### src/rtl/mem_arbiter_if.sv
// Requester-side bus of the two-port memory arbiter: fetch (0) and data (1)
// requests in, per-requester completion pulses and shared read data out.
interface mem_arbiter_if #(
  parameter int ADDR_W = 5,
  parameter int DATA_W = 8
);
  logic              req0;
  logic              req1;
  logic              we0;
  logic              we1;
  logic [ADDR_W-1:0] addr0;
  logic [ADDR_W-1:0] addr1;
  logic [DATA_W-1:0] wdata0;
  logic [DATA_W-1:0] wdata1;
  logic              done0;
  logic              done1;
  logic [DATA_W-1:0] rdata;
  logic              busy;

  modport slave (
    input  req0, req1, we0, we1, addr0, addr1, wdata0, wdata1,
    output done0, done1, rdata, busy
  );

  modport master (
    output req0, req1, we0, we1, addr0, addr1, wdata0, wdata1,
    input  done0, done1, rdata, busy
  );
endinterface

### src/rtl/mem_arbiter.sv
// Two-requester round-robin arbiter in front of a single-port memory.
// Each access takes IDLE -> ACCESS -> RESP, i.e. one access every 3 cycles.
module mem_arbiter #(
  parameter int ADDR_W = 5,
  parameter int DATA_W = 8
) (
  input  logic              clk,
  input  logic              rst_n,
  mem_arbiter_if.slave      bus,
  output logic              mem_we,
  output logic [ADDR_W-1:0] mem_addr,
  output logic [DATA_W-1:0] mem_wdata,
  input  logic [DATA_W-1:0] mem_rdata
);

  typedef enum logic [1:0] {
    IDLE   = 2'd0,
    ACCESS = 2'd1,
    RESP   = 2'd2
  } state_t;

  state_t            state_r;
  state_t            state_nxt_s;
  logic              grant_s;
  logic              win_s;
  logic              last_r;
  logic              mem_we_q_r;
  logic [ADDR_W-1:0] mem_addr_r;
  logic [DATA_W-1:0] mem_wdata_r;
  logic [DATA_W-1:0] rdata_r;
  logic              done0_r;
  logic              done1_r;

  // Next-state and arbitration decision
  always_comb begin
    state_nxt_s = state_r;
    grant_s     = 1'b0;
    win_s       = 1'b0;
    case (state_r)
      IDLE: begin
        if (bus.req0 || bus.req1) begin
          grant_s     = 1'b1;
          state_nxt_s = ACCESS;
          // On a tie the requester not served last wins
          if (bus.req0 && bus.req1) begin
            win_s = ~last_r;
          end else if (bus.req1) begin
            win_s = 1'b1;
          end else begin
            win_s = 1'b0;
          end
        end else begin
          state_nxt_s = IDLE;
        end
      end
      ACCESS:  state_nxt_s = RESP;
      RESP:    state_nxt_s = IDLE;
      default: state_nxt_s = IDLE;
    endcase
  end

  // State register
  always_ff @(posedge clk or negedge rst_n) begin
    if (!rst_n) begin
      state_r <= IDLE;
    end else begin
      state_r <= state_nxt_s;
    end
  end

  // Grant capture: winner's command is frozen until the next grant
  always_ff @(posedge clk or negedge rst_n) begin
    if (!rst_n) begin
      last_r      <= 1'b1;
      mem_we_q_r  <= 1'b0;
      mem_addr_r  <= '0;
      mem_wdata_r <= '0;
    end else if (grant_s) begin
      last_r      <= win_s;
      mem_we_q_r  <= win_s ? bus.we1    : bus.we0;
      mem_addr_r  <= win_s ? bus.addr1  : bus.addr0;
      mem_wdata_r <= win_s ? bus.wdata1 : bus.wdata0;
    end else begin
      last_r      <= last_r;
      mem_we_q_r  <= mem_we_q_r;
      mem_addr_r  <= mem_addr_r;
      mem_wdata_r <= mem_wdata_r;
    end
  end

  // Response: memory already holds write data by the end of ACCESS
  always_ff @(posedge clk or negedge rst_n) begin
    if (!rst_n) begin
      rdata_r <= '0;
      done0_r <= 1'b0;
      done1_r <= 1'b0;
    end else begin
      rdata_r <= (state_r == ACCESS) ? mem_rdata : rdata_r;
      done0_r <= (state_r == ACCESS) && !last_r;
      done1_r <= (state_r == ACCESS) &&  last_r;
    end
  end

  assign mem_we    = mem_we_q_r && (state_r == ACCESS);
  assign mem_addr  = mem_addr_r;
  assign mem_wdata = mem_wdata_r;
  assign bus.rdata = rdata_r;
  assign bus.done0 = done0_r;
  assign bus.done1 = done1_r;
  assign bus.busy  = (state_r != IDLE);

endmodule

### src/flat_wrapper.sv
// flat-port wrapper written by rule: the top's interface ports become plain ports
module mem_arbiter_flat 
#(
  parameter int ADDR_W = 5,
  parameter int DATA_W = 8
)
  (clk, rst_n, mem_we, mem_addr, mem_wdata, mem_rdata, bus_req0, bus_req1, bus_we0, bus_we1, bus_addr0, bus_addr1, bus_wdata0, bus_wdata1, bus_done0, bus_done1, bus_rdata, bus_busy);
  mem_arbiter_if #(.ADDR_W(ADDR_W), .DATA_W(DATA_W)) bus_i ();
  input  logic clk;
  input  logic rst_n;
  output logic mem_we;
  output logic [ADDR_W-1:0] mem_addr;
  output logic [DATA_W-1:0] mem_wdata;
  input  logic [DATA_W-1:0] mem_rdata;
  input wire logic [$bits(bus_i.req0)-1:0] bus_req0;
  input wire logic [$bits(bus_i.req1)-1:0] bus_req1;
  input wire logic [$bits(bus_i.we0)-1:0] bus_we0;
  input wire logic [$bits(bus_i.we1)-1:0] bus_we1;
  input wire logic [$bits(bus_i.addr0)-1:0] bus_addr0;
  input wire logic [$bits(bus_i.addr1)-1:0] bus_addr1;
  input wire logic [$bits(bus_i.wdata0)-1:0] bus_wdata0;
  input wire logic [$bits(bus_i.wdata1)-1:0] bus_wdata1;
  output wire logic [$bits(bus_i.done0)-1:0] bus_done0;
  output wire logic [$bits(bus_i.done1)-1:0] bus_done1;
  output wire logic [$bits(bus_i.rdata)-1:0] bus_rdata;
  output wire logic [$bits(bus_i.busy)-1:0] bus_busy;
  assign bus_i.req0 = bus_req0;
  assign bus_i.req1 = bus_req1;
  assign bus_i.we0 = bus_we0;
  assign bus_i.we1 = bus_we1;
  assign bus_i.addr0 = bus_addr0;
  assign bus_i.addr1 = bus_addr1;
  assign bus_i.wdata0 = bus_wdata0;
  assign bus_i.wdata1 = bus_wdata1;
  assign bus_done0 = bus_i.done0;
  assign bus_done1 = bus_i.done1;
  assign bus_rdata = bus_i.rdata;
  assign bus_busy = bus_i.busy;
  mem_arbiter #(.ADDR_W(ADDR_W), .DATA_W(DATA_W)) u_core (.clk(clk), .rst_n(rst_n), .bus(bus_i), .mem_we(mem_we), .mem_addr(mem_addr), .mem_wdata(mem_wdata), .mem_rdata(mem_rdata));
endmodule
### config.mk
export PLATFORM = asap7
export DESIGN_NAME = mem_arbiter_flat
export DESIGN_NICKNAME = d
export VERILOG_FILES = /design/src/rtl/mem_arbiter_if.sv /design/src/rtl/mem_arbiter.sv /design/src/flat_wrapper.sv
export SDC_FILE = /design/constraint.sdc
export NUM_CORES = 1
export LEC_CHECK = 0
export BUFFER_PORTS_ARGS = -buffer_cell BUFx2_ASAP7_75t_R
export CORE_ASPECT_RATIO = 0.75
export CORE_UTILIZATION = 50
export CORNER = BC
export DETAILED_ROUTE_END_ITERATION = 6
export GPL_TIMING_DRIVEN = 1
export PLACE_DENSITY = 0.88
export SLEW_MARGIN = 0
export SYNTH_ARGS = -nofsm -noshare
export SYNTH_HDL_FRONTEND = slang
export SYNTH_SLANG_ARGS = --single-unit
export TNS_END_PERCENT = 10
### constraint.sdc
# times in ps, capacitances in fF
create_clock -name clk -period 190 [get_ports clk]
set_input_delay 9.5 -clock clk [delete_from_list [all_inputs] [get_ports clk]]
set_output_delay 9.5 -clock clk [all_outputs]
set_load 0.5 [all_outputs]
After elaboration in Yosys (flattened, before gate mapping)
Index checks and enable logic that the tools add are counted.
- bits in registers: 27
- output and inout port bits: 25
- input bits: 40
- multiplexer cells: 11
- equality and inequality tests: 1
- bitwise operators: 1
- reductions and logical operators: 8
- operators by type and width (cell ; number):
    two-way mux 1 bit ; 8
    two-way mux 8 bit ; 1
    two-way mux 5 bit ; 1
    logical AND 1 bit ; 4
    one-hot mux 2 bit (2 select lines) ; 1
    equality test 2 x 1 -> 1 bit, second input constant ; 1
    zero test 2 bit ; 1
    nonzero test 2 bit ; 1
    zero test 1 bit ; 1
    logical OR 1 bit ; 1
    NOT 1 bit ; 1

Depth between registers and ports, before layout
Gate-level depths: netlist (run 1).
- depth after elaboration: 5
- gate-level depth with buffers: 5
- depth with buffers taken out: 3

Worst setup path before layout (run 1)
No wires, ideal clock.
- path type: register to register
- start: register u_core.state_r[1]
- end: register u_core.last_r
- setup slack: 50.4 ps
- buffers on the path: 2
- arrival time: 124.9 ps
- cell stages (with the launch flop): 6
- clock period less this slack: 139.6 ps
- cell sequence: DFFASRHQNx1 > OA211x2 > BUFx6f > BUFx6f > NOR2x1 > AO21x1
- longest elaborated chain between the ends: 2
- RTL lines (item ; RTL line ; text):
    start, declared ; mem_arbiter.sv:22 ; state_t state_r;
    start signal, assigned ; mem_arbiter.sv:67 ; state_r <= state_nxt_s;
    zero test 2 bit * ; mem_arbiter.sv:39 ; case (state_r)
    two-way mux 1 bit ; mem_arbiter.sv:39 ;
    end signal, assigned ; mem_arbiter.sv:79 ; last_r <= win_s;
    end signal, assigned ; mem_arbiter.sv:84 ; last_r <= last_r;
    end, declared ; mem_arbiter.sv:26 ; logic last_r;
Every way passes the cells marked *; elsewhere a longest branch is shown, timed or not.
A chain may end at the register's enable or synchronous reset.

Worst setup path after layout (run 1)
- start: register u_core.state_r[0]
- end: register u_core.mem_addr_r[1] (netlist: u_core.mem_addr[1])
- longest elaborated chain between the ends: 3
- RTL lines (item ; RTL line ; text):
    zero test 2 bit * ; mem_arbiter.sv:39 ;
    two-way mux 1 bit ; mem_arbiter.sv:39 ;
    two-way mux 5 bit ; mem_arbiter.sv:81 ; mem_addr_r <= win_s ? bus.addr1 : bus.addr0;
    end signal, assigned ; mem_arbiter.sv:81 ;
    end signal, assigned ; mem_arbiter.sv:86 ; mem_addr_r <= mem_addr_r;
    end, declared ; mem_arbiter.sv:28 ; logic [ADDR_W-1:0] mem_addr_r;
Marks and branches as above.

==> results.py, run 1 <==
metrics = {
    "clock_network": {
        "path_clk_slew_ps": 32,
        "clkLatencyLatePin_ps": 37,
        "postCtsSetupBuffers": 0,
        "post_cts_resize_count": 0,
        "numCtsBuffers": 3,
        "hold_buffers": 57,
        "cts-root-buf": "BUFx2",
        "clockBufferDepth": 2,
        "cts_tree": "done",
        "cts.htree.levels": 1,
        "cts_sinks": 27,
    },
    "finish": {
        "utilization_pct": 75.5,
        "final_area_sq_um": 32.8,
        "instances_no_fill": 350,
        "area_growth_pct": 47.0,
        "nFillCells": 242,
        "drive_gt1_share_pct": 48.4,
        "diodes": 0,
        "nets": 349,
    },
    "critical_path": {
        "max_stage_delay_ps": 49,
        "ff2ff_setup_slack_ps": 20,
        "critical_path_peak_fanout": 14,
        "reg2reg_to": "u_core.mem_addr[1]",
        "crit_required_ps": 216,
        "critPathCapture": "u_core.mem_addr[1]",
        "crit_path_end_kind": "register",
        "startpoint_type": "register",
        "cpMaxStageDelayCell": "DFFASRHQNx1",
        "worstSetupPathType": "reg -> reg",
        "cp_cell_sequence": "OA211x2 -> BUFx3 -> AOI221x1 -> BUFx2",
        "startpoint": "u_core.state_r[0]",
        "critPathArrivalTime_ps": 196,
        "r2r.worst_path.cells": 4,
        "r2r_start": "u_core.state_r[0]",
    },
    "logic_synthesis": {
        "synth_flop_cell": "DFFASRHQNx1",
        "synth.avg_cell_area_sq_um": 0.136,
        "yosysSeqAreaShare_pct": 45.9,
        "synth_common_cells": "56 x INVx1, 27 x DFFASRHQNx1, 16 x NOR2x1",
        "synth_area_leaders": "DFFASRHQNx1 46%, AOI221x1 13%, INVx1 11%",
        "synth_top_area_share_pct": 45.9,
        "async_flop_share_pct": 100,
        "yosysMostFrequentCell": "INVx1",
        "ys_ff_latch": 27,
        "synth_top_cell_by_area": "DFFASRHQNx1",
        "ys_warn_count": 1,
        "synthDistinctLibCells": 16,
        "netlist_instances": 164,
        "synth_area_sq_um": 22.3,
    },
    "floorplan": {
        "die-area_sq_um": 75.6,
        "fp.dieW_um": 9.72,
        "coreArea_sq_um": 43.5,
        "num_rows": 21,
        "io_pins": 65,
        "dieHeight_um": 7.79,
        "start_util_pct": 51.3,
    },
    "pwr": {
        "p_comb_share_pct": 56.9,
        "power_density_mw_per_mm2": 35400,
        "p_leak_nw": 14.4,
        "irDropWorstVdd_uv": 11900,
        "finalPower_mw": 1.16,
        "p_int_mw": 0.725,
        "pwr-share-clk_pct": 7.8,
        "switchingPower_mw": 0.436,
        "switching_share_pct": 37.6,
        "pwr-share-seq_pct": 35.4,
    },
    "placed_design": {
        "placed_area_sq_um": 28.4,
        "place_congestion": 0.497,
        "dp_cells": 289,
        "port_buffers": 64,
        "dpl_worst_slack_ps": 38.7,
        "hpwl_um": 340,
    },
    "timing": {
        "post-route-min-period_ps": 170,
        "setup_viol_count_final": 0,
        "fmax_ghz": 5.88,
        "finalSetupTns_ps": 0,
        "setup_slack_ps": 19.9,
        "timing.final.crit_share_pct": 89.5,
        "fin_worst_hold_slack_ps": 2.15,
        "final.setup_skew_ps": 2.48,
        "rsz0062_at_grt": "no",
        "slew_violations": 0,
        "finalHoldViolCount": 0,
        "tightest_slew_ps": 84.4,
        "slew_headroom_pct": 73.6,
    },
    "grt": {
        "globalRouteOverflowTotal": 0,
        "grt_pass1_vias": 1990,
        "grt_max_degree": 27,
        "grt_pass1_wl_um": 837,
        "grt_use_total_pct": 8.61,
    },
    "routing": {
        "firstDrtPassIters": 3,
        "vias": 1890,
        "ant_nets": 0,
        "initialDrtViolationCount": 48,
        "vias_per_cell": 5.40,
        "remaining_drc_errors": 0,
        "post_drt_wl_per_cell_um": 1.44,
        "wl_um": 503,
    },
    "flow_run": {
        "maxCapViolCount": 0,
    },
    "run_status": {
        "status": "completed",
    },
    "min_path": {
        "hold_class": "in -> reg",
    },
}
## how the worst min path moves through the flow
stage | startpoint | end | cells after the start
2_1_floorplan | rst_n | u_core.last_r | 0
3_3_place_gp | rst_n | u_core.bus.rdata[1] | 1
3_5_place_dp | rst_n | u_core.mem_addr[4] | 1
4_1_cts | bus_we1 | u_core.mem_we_q_r | 4
5_1_grt | bus_we1 | u_core.mem_we_q_r | 4
6_report | bus_we1 | u_core.mem_we_q_r | 4
## final cells by class
type	count	area (sq um)	area share [%]
inverters	56	2.45	7.46
tie cells	27	1.18	3.60
flip-flops and latches	27	10.2	31.2
repair buffers	125	9.17	27.9
clock buffers	4	0.292	0.888
well taps	42	1.22	3.73
multi-input cells	69	8.27	25.2
## sequential cells by signal (all words and copies together), names as in the netlist
| signal | cells |
|---|---|
| u_core.mem_wdata | 8 |
| u_core.state_r | 2 |
| u_core.bus.done0 | 1 |
| u_core.last_r | 1 |
| u_core.bus.done1 | 1 |
| u_core.mem_we_q_r | 1 |
| u_core.mem_addr | 5 |
| u_core.bus.rdata | 8 |
## worst max-delay path, delay by kind of cell (launching register included)
| kind | cells | cell delay [ps] |
|---|---|---|
| DFF | 1 | 49 |
| AOI/OAI and AO/OA | 2 | 60 |
| buffers and inverters | 2 | 47 |
## power by group through the flow
| stage | Sequential [mW] | Combinational (mW) | Clock, mW |
|---|---|---|---|
| detailed placement | 0.418 | 0.570 | 0 |
| global route | 0.415 | 0.695 | 0.0965 |
| CTS | 0.410 | 0.658 | 0.0906 |
| finish | 0.411 | 0.660 | 0.0905 |
| floorplan | 0.407 | 0.465 | 0 |
| global placement | 0.415 | 0.562 | 0 |
## placed cells by master, fill, tap and decap left out
cell / Yosys / final
OA211x2: 15 / 15
AND2x2: 1 / 1
DFFASRHQNx1: 27 / 27
AND3x4: 1 / 1
NAND2x1: 2 / 2
AND3x1: 8 / 8
BUFx3: 0 / 4
AOI221x1: 14 / 14
AO21x1: 9 / 9
NOR2x1: 16 / 16
OA21x2: 3 / 3
TIEHIx1: 1 / 27
BUFx2: 5 / 125
INVx1: 56 / 56
## layer usage
layer,global-route usage (%),routed length (um),up-vias,share of wire [%]
M5,3.34,34,0,6.8
M2,16.9,176,969,35
M3,18.5,248,103,49
M7,0,0,-,0
M1,-,-,777,-
M4,3.36,42,41,8.3
M6,0,0,0,0
## cells by family after synthesis
family,Yosys count,share of synthesized area [%]
buf+inv,67,16.9
compound gates,41,25.5
simple gates,28,11.5
flops,27,45.9
other cells,1,0.196
Note: power is estimated with default switching activity, not from simulation.
==> run 2: changes to the inputs <==
--- a/config.mk
+++ b/config.mk
@@ -11,7 +11,7 @@
 export CORNER = BC
 export DETAILED_ROUTE_END_ITERATION = 6
 export GPL_TIMING_DRIVEN = 1
-export PLACE_DENSITY = 0.88
+export PLACE_DENSITY = 0.87
 export SLEW_MARGIN = 0
 export SYNTH_ARGS = -nofsm -noshare
 export SYNTH_HDL_FRONTEND = slang
==> run 2 against run 1 <==
Net effect: core utilization is 0.67 points higher; design area is 0.89% higher; via count is 3.4% higher; setup slack better by 4.9 ps; critical path depth is 1 lower; clock skew is 1.6 ps higher; combinational power is 0.6% higher; first-iteration DRC count is 29% lower.
==> results.py, run 2 (synthesis gave the netlist of run 1 again) <==
metrics = {
    "run_status": {
        "status": "completed",
    },
    "timing": {
        "timing.final.crit_share_pct": 87.0,
        "final.setup_skew_ps": 4.03,
        "slew_headroom_pct": 74.2,
        "finalSetupTns_ps": 0,
        "finalHoldViolCount": 0,
        "post-route-min-period_ps": 165,
        "setup_viol_count_final": 0,
        "tightest_slew_ps": 82.6,
        "rsz0062_at_grt": "no",
        "fmax_ghz": 6.05,
        "setup_slack_ps": 24.7,
        "slew_violations": 0,
    },
    "flow_run": {
        "maxCapViolCount": 0,
    },
    "floorplan": {
        "coreArea_sq_um": 43.5,
        "dieHeight_um": 7.79,
        "io_pins": 65,
        "die-area_sq_um": 75.6,
        "num_rows": 21,
        "start_util_pct": 51.3,
        "fp.dieW_um": 9.72,
    },
    "min_path": {
        "hold_class": "in -> reg",
    },
    "routing": {
        "post_drt_wl_per_cell_um": 1.42,
        "remaining_drc_errors": 0,
        "wl_um": 497,
        "ant_nets": 0,
        "vias_per_cell": 5.57,
        "firstDrtPassIters": 2,
        "vias": 1955,
        "initialDrtViolationCount": 34,
    },
    "clock_network": {
        "clockBufferDepth": 2,
        "numCtsBuffers": 3,
        "cts-root-buf": "BUFx2",
        "cts.htree.levels": 1,
        "cts_sinks": 27,
        "cts_tree": "done",
        "clkLatencyLatePin_ps": 38,
        "path_clk_slew_ps": 34,
    },
    "pwr": {
        "switching_share_pct": 36.6,
        "p_leak_nw": 14.7,
        "p_int_mw": 0.759,
        "p_comb_share_pct": 55.5,
        "power_density_mw_per_mm2": 36100,
        "switchingPower_mw": 0.438,
        "pwr-share-seq_pct": 34.3,
        "irDropWorstVdd_uv": 12300,
        "pwr-share-clk_pct": 10.2,
    },
    "finish": {
        "diodes": 0,
        "nets": 350,
        "final_cell_mix": "125 x BUFx2, 56 x INVx1, 27 x DFFASRHQNx1, 27 x TIEHIx1, 16 x NOR2x1",
        "instances_no_fill": 351,
        "utilization_pct": 76.2,
        "drive_gt1_share_pct": 48.5,
        "area_growth_pct": 48.3,
        "layout_commonest_cell": "BUFx2",
        "nFillCells": 242,
    },
    "placed_design": {
        "hpwl_um": 336,
        "place_congestion": 0.497,
        "dpl_worst_slack_ps": 40.9,
        "dp_cells": 289,
        "port_buffers": 64,
    },
    "critical_path": {
        "crit_path_end_kind": "output port",
        "critPathArrivalTime_ps": 156,
        "startpoint_type": "register",
        "critical_path_peak_fanout": 11,
        "worstSetupPathType": "reg -> out",
        "cp_cell_sequence": "INVx1 -> AND3x1 -> BUFx2",
        "cpMaxStageDelayCell": "DFFASRHQNx1",
        "crit_required_ps": 181,
        "max_stage_delay_ps": 49,
    },
    "grt": {
        "grt_use_total_pct": 8.18,
        "grt_pass1_wl_um": 808,
        "grt_max_degree": 27,
        "globalRouteOverflowTotal": 0,
        "grt_pass1_vias": 1976,
    },
}
run 2: cell types whose count changed in the layout (fill, tap and decap cells not counted), sizes merged:
cell	change
BUF	+1
run 2: critical path: cells and delay by family, from the launching register on:
| family | cells | cell delay [ps] |
|---|---|---|
| DFF | 1 | 49 |
| buffers and inverters | 2 | 44 |
| and+or+nand+nor | 1 | 24 |
run 2: path summary, 6_finish.rpt:
kind	start	depth (start not counted)	slack [ps]	end
worst min register to register	u_core.bus.rdata[6]	2	49	u_core.bus.rdata[6]
worst min-delay path	mem_rdata[3]	4	1	u_core.bus.rdata[3]
worst max register to register	u_core.state_r[1]	5	27	u_core.mem_addr[4]
max in group asynchronous	rst_n	5	144	u_core.mem_wdata[5]
min in group asynchronous	rst_n	5	4	u_core.last_r
worst max-delay path	u_core.state_r[0]	3	25	mem_we
run 2: repair_timing:
item / 4_1_cts / 5_1_grt
gates resized for setup: 0 / 0
setup buffers: 0 / 0
hold buffers: 57 / 1
endpoints found under the hold margin: 50 / 1
run 2: metal layers:
| layer | GRT usage (%) | share of wire [%] | wire length, um |
|---|---|---|---|
| M3 | 18.0 | 49 | 244 |
| M4 | 2.68 | 8.7 | 43 |
| M5 | 2.64 | 6.2 | 31 |
| M6 | 0 | 0 | 0 |
| M2 | 16.5 | 36 | 177 |
| M7 | 0 | 0 | 0 |
run 2: final cells by class:
cell class	instances	area (sq um)	share of cell area (%)
flip-flops and latches	27	10.2	30.9
repair buffers	126	9.30	28.1
multi-input cells	69	8.27	25.0
inverters	56	2.45	7.40
well taps	42	1.22	3.70
tie cells	27	1.18	3.57
clock buffers	4	0.452	1.37
run 2: power groups by stage:
stage / clock network (mW) / registers (mW) / logic, mW
2_1_floorplan: 0 / 0.407 / 0.465
3_3_place_gp: 0 / 0.416 / 0.567
3_5_place_dp: 0 / 0.418 / 0.573
4_1_cts: 0.121 / 0.410 / 0.662
5_1_grt: 0.127 / 0.415 / 0.698
6_report: 0.122 / 0.410 / 0.664
run 2: metrics by stage:
step | hold WS, ps | cell area [sq um] | power (mW)
after floorplan | -16.3 | 23.5 | 0.872
after global placement | 25.4 | 28.4 | 0.983
after detailed placement | 25.2 | 28.4 | 0.991
after CTS | 0.973 | 33.0 | 1.19
after global routing | 0.486 | 33.1 | 1.24
final | 1.36 | 33.1 | 1.20
==> run 3: changes to the inputs <==
--- a/config.mk
+++ b/config.mk
@@ -11,6 +11,7 @@
 export CORNER = BC
 export DETAILED_ROUTE_END_ITERATION = 6
 export GPL_TIMING_DRIVEN = 1
+export HOLD_SLACK_MARGIN = 8.0
 export PLACE_DENSITY = 0.87
 export SLEW_MARGIN = 0
 export SYNTH_ARGS = -nofsm -noshare
==> run 3 against run 2 <==
Net effect: largest cell class is now non-clock buffers; via count is 4.4% higher; critical endpoint is now u_core.bus.rdata[0]; clock skew is 0.62 ps lower; total power is 2.2% higher; clock power hardly changed; first-iteration DRC count is 12% lower; critical path depth is 1 higher.
==> results.py, run 3 (synthesis gave the netlist of run 1 again) <==
metrics = {
    "run_status": {
        "status": "completed",
    },
    "finish": {
        "utilization_pct": 78.8,
        "nFillCells": 225,
        "regArea_sq_um": 10.2,
        "multi_input_area_sq_um": 8.27,
        "instances_no_fill": 367,
        "nets": 366,
        "diodes": 0,
        "area_growth_pct": 53.6,
        "drive_gt1_share_pct": 51.1,
        "final_cell_mix": "141 x BUFx2, 56 x INVx1, 27 x DFFASRHQNx1, 27 x TIEHIx1, 16 x NOR2x1",
        "layout_commonest_cell": "BUFx2",
    },
    "clock_network": {
        "post_cts_resize_count": 0,
        "clkLatencyLatePin_ps": 38,
        "cts_sinks": 27,
        "cts_tree": "done",
        "numCtsBuffers": 3,
        "cts-root-buf": "BUFx2",
        "postCtsSetupBuffers": 0,
        "cts.htree.levels": 1,
        "path_clk_slew_ps": 34,
        "clockBufferDepth": 2,
    },
    "critical_path": {
        "critPathBufInv": 2,
        "worstSetupPathType": "reg -> reg",
        "critical_path_peak_fanout": 11,
        "cpMaxStageDelayCell": "DFFASRHQNx1",
        "crit_required_ps": 219,
        "cp_cell_sequence": "INVx1 -> NAND2x1 -> OA21x2 -> BUFx2",
        "crit_path_end_kind": "register",
        "max_stage_delay_ps": 49,
        "r2r.worst_path.cells": 4,
        "cp.depth": 4,
        "critPathArrivalTime_ps": 195,
        "critPathTopFamily": "flip-flops",
        "startpoint_type": "register",
    },
    "timing": {
        "finalSetupTns_ps": 0,
        "tightest_slew_ps": 89.5,
        "timing.final.crit_share_pct": 87.8,
        "post-route-min-period_ps": 167,
        "slew_headroom_pct": 72.0,
        "final.setup_skew_ps": 3.41,
        "finalHoldViolCount": 0,
        "setup_viol_count_final": 0,
        "fmax_ghz": 5.99,
        "rsz0062_at_grt": "no",
        "slew_violations": 0,
    },
    "routing": {
        "firstDrtPassIters": 2,
        "ant_nets": 0,
        "wl_m4_um": 49,
        "remaining_drc_errors": 0,
        "vias_per_cell": 5.56,
        "wl_um": 519,
        "vias": 2041,
        "wirelength_m2_um": 174,
        "dr_wl_m3_um": 264,
        "post_drt_wl_per_cell_um": 1.41,
        "initialDrtViolationCount": 30,
    },
    "grt": {
        "grt_use_total_pct": 8.65,
        "grt_max_degree": 28,
        "grt_pass1_wl_um": 850,
        "globalRouteOverflowTotal": 0,
        "grt_pass1_vias": 2037,
    },
    "floorplan": {
        "fp.dieW_um": 9.72,
        "die-area_sq_um": 75.6,
        "num_rows": 21,
        "start_util_pct": 51.3,
        "coreArea_sq_um": 43.5,
        "dieHeight_um": 7.79,
        "io_pins": 65,
    },
    "flow_run": {
        "maxCapViolCount": 0,
    },
    "pwr": {
        "irDropWorstVdd_uv": 12900,
        "p_leak_nw": 15.4,
        "power_density_mw_per_mm2": 35700,
    },
    "placed_design": {
        "port_buffers": 64,
        "place_congestion": 0.497,
        "hpwl_um": 336,
        "dp_cells": 289,
    },
    "min_path": {
        "hold_class": "in -> reg",
        "hold-path-cell-count": 3,
    },
}
-- run 3: changes by cell type in the layout (fill, tap and decap cells not counted), sizes merged --
cell	delta
BUF	+16
-- run 3: power breakdown --
group	switching (mW)	internal [mW]	leakage, nW
clock	0.0649	0.0576	0.359
combinational	0.339	0.351	11.8
sequential	0.0427	0.368	3.22
total	0.446	0.777	15.4
-- run 3: through the flow --
stage	worst slack [ps]	instance area, sq um	power, mW	hold slack (ps)
4_1_cts	25.2	34.3	1.22	8.72
3_5_place_dp	40.9	28.4	0.991	25.2
5_1_grt	18.5	34.3	1.27	8.81
2_1_floorplan	50.4	23.5	0.872	-16.3
6_report	23.1	34.3	1.22	8.83
3_3_place_gp	42.1	28.4	0.983	25.4
-- run 3: worst min-delay path: stages --
cell    delay [ps]
BUFx2           10
BUFx2           22
AO21x1          20
-- run 3: final timing paths --
| check | from | endpoint | slack, ps |
|---|---|---|---|
| setup / recovery | u_core.state_r[0] | u_core.bus.rdata[0] | 23 |
| hold / removal | bus_req1 | u_core.last_r | 9 |
| setup reg to reg | u_core.state_r[0] | u_core.bus.rdata[0] | 23 |
| hold reg to reg | u_core.bus.rdata[4] | u_core.bus.rdata[4] | 49 |
| max in group asynchronous | rst_n | u_core.last_r | 133 |
| min in group asynchronous | rst_n | u_core.mem_addr[0] | 12 |
-- run 3: what timing repair did --
action                                  in CTS  in global routing
endpoints found under the setup margin       0                  0
hold buffers                                74                  0
endpoints found under the hold margin       50                  0
-- run 3: layout make-up --
class	count	share of cell area, %
clock buffers	4	1.32
inverters	56	7.15
multi-input cells	69	24.1
flip-flops and latches	27	29.9
well taps	42	3.57
tie cells	27	3.45
repair buffers	142	30.5
-- run 3: layer usage --
| layer | track usage, % | up-vias | part of all wire, % |
|---|---|---|---|
| M3 | 19.9 | 142 | 51 |
| M2 | 16.5 | 1054 | 34 |
| M7 | 0 | - | 0 |
| M5 | 2.64 | 0 | 5.6 |
| M6 | 0 | 0 | 0 |
| M4 | 2.94 | 34 | 9.4 |
| M1 | - | 811 | - |
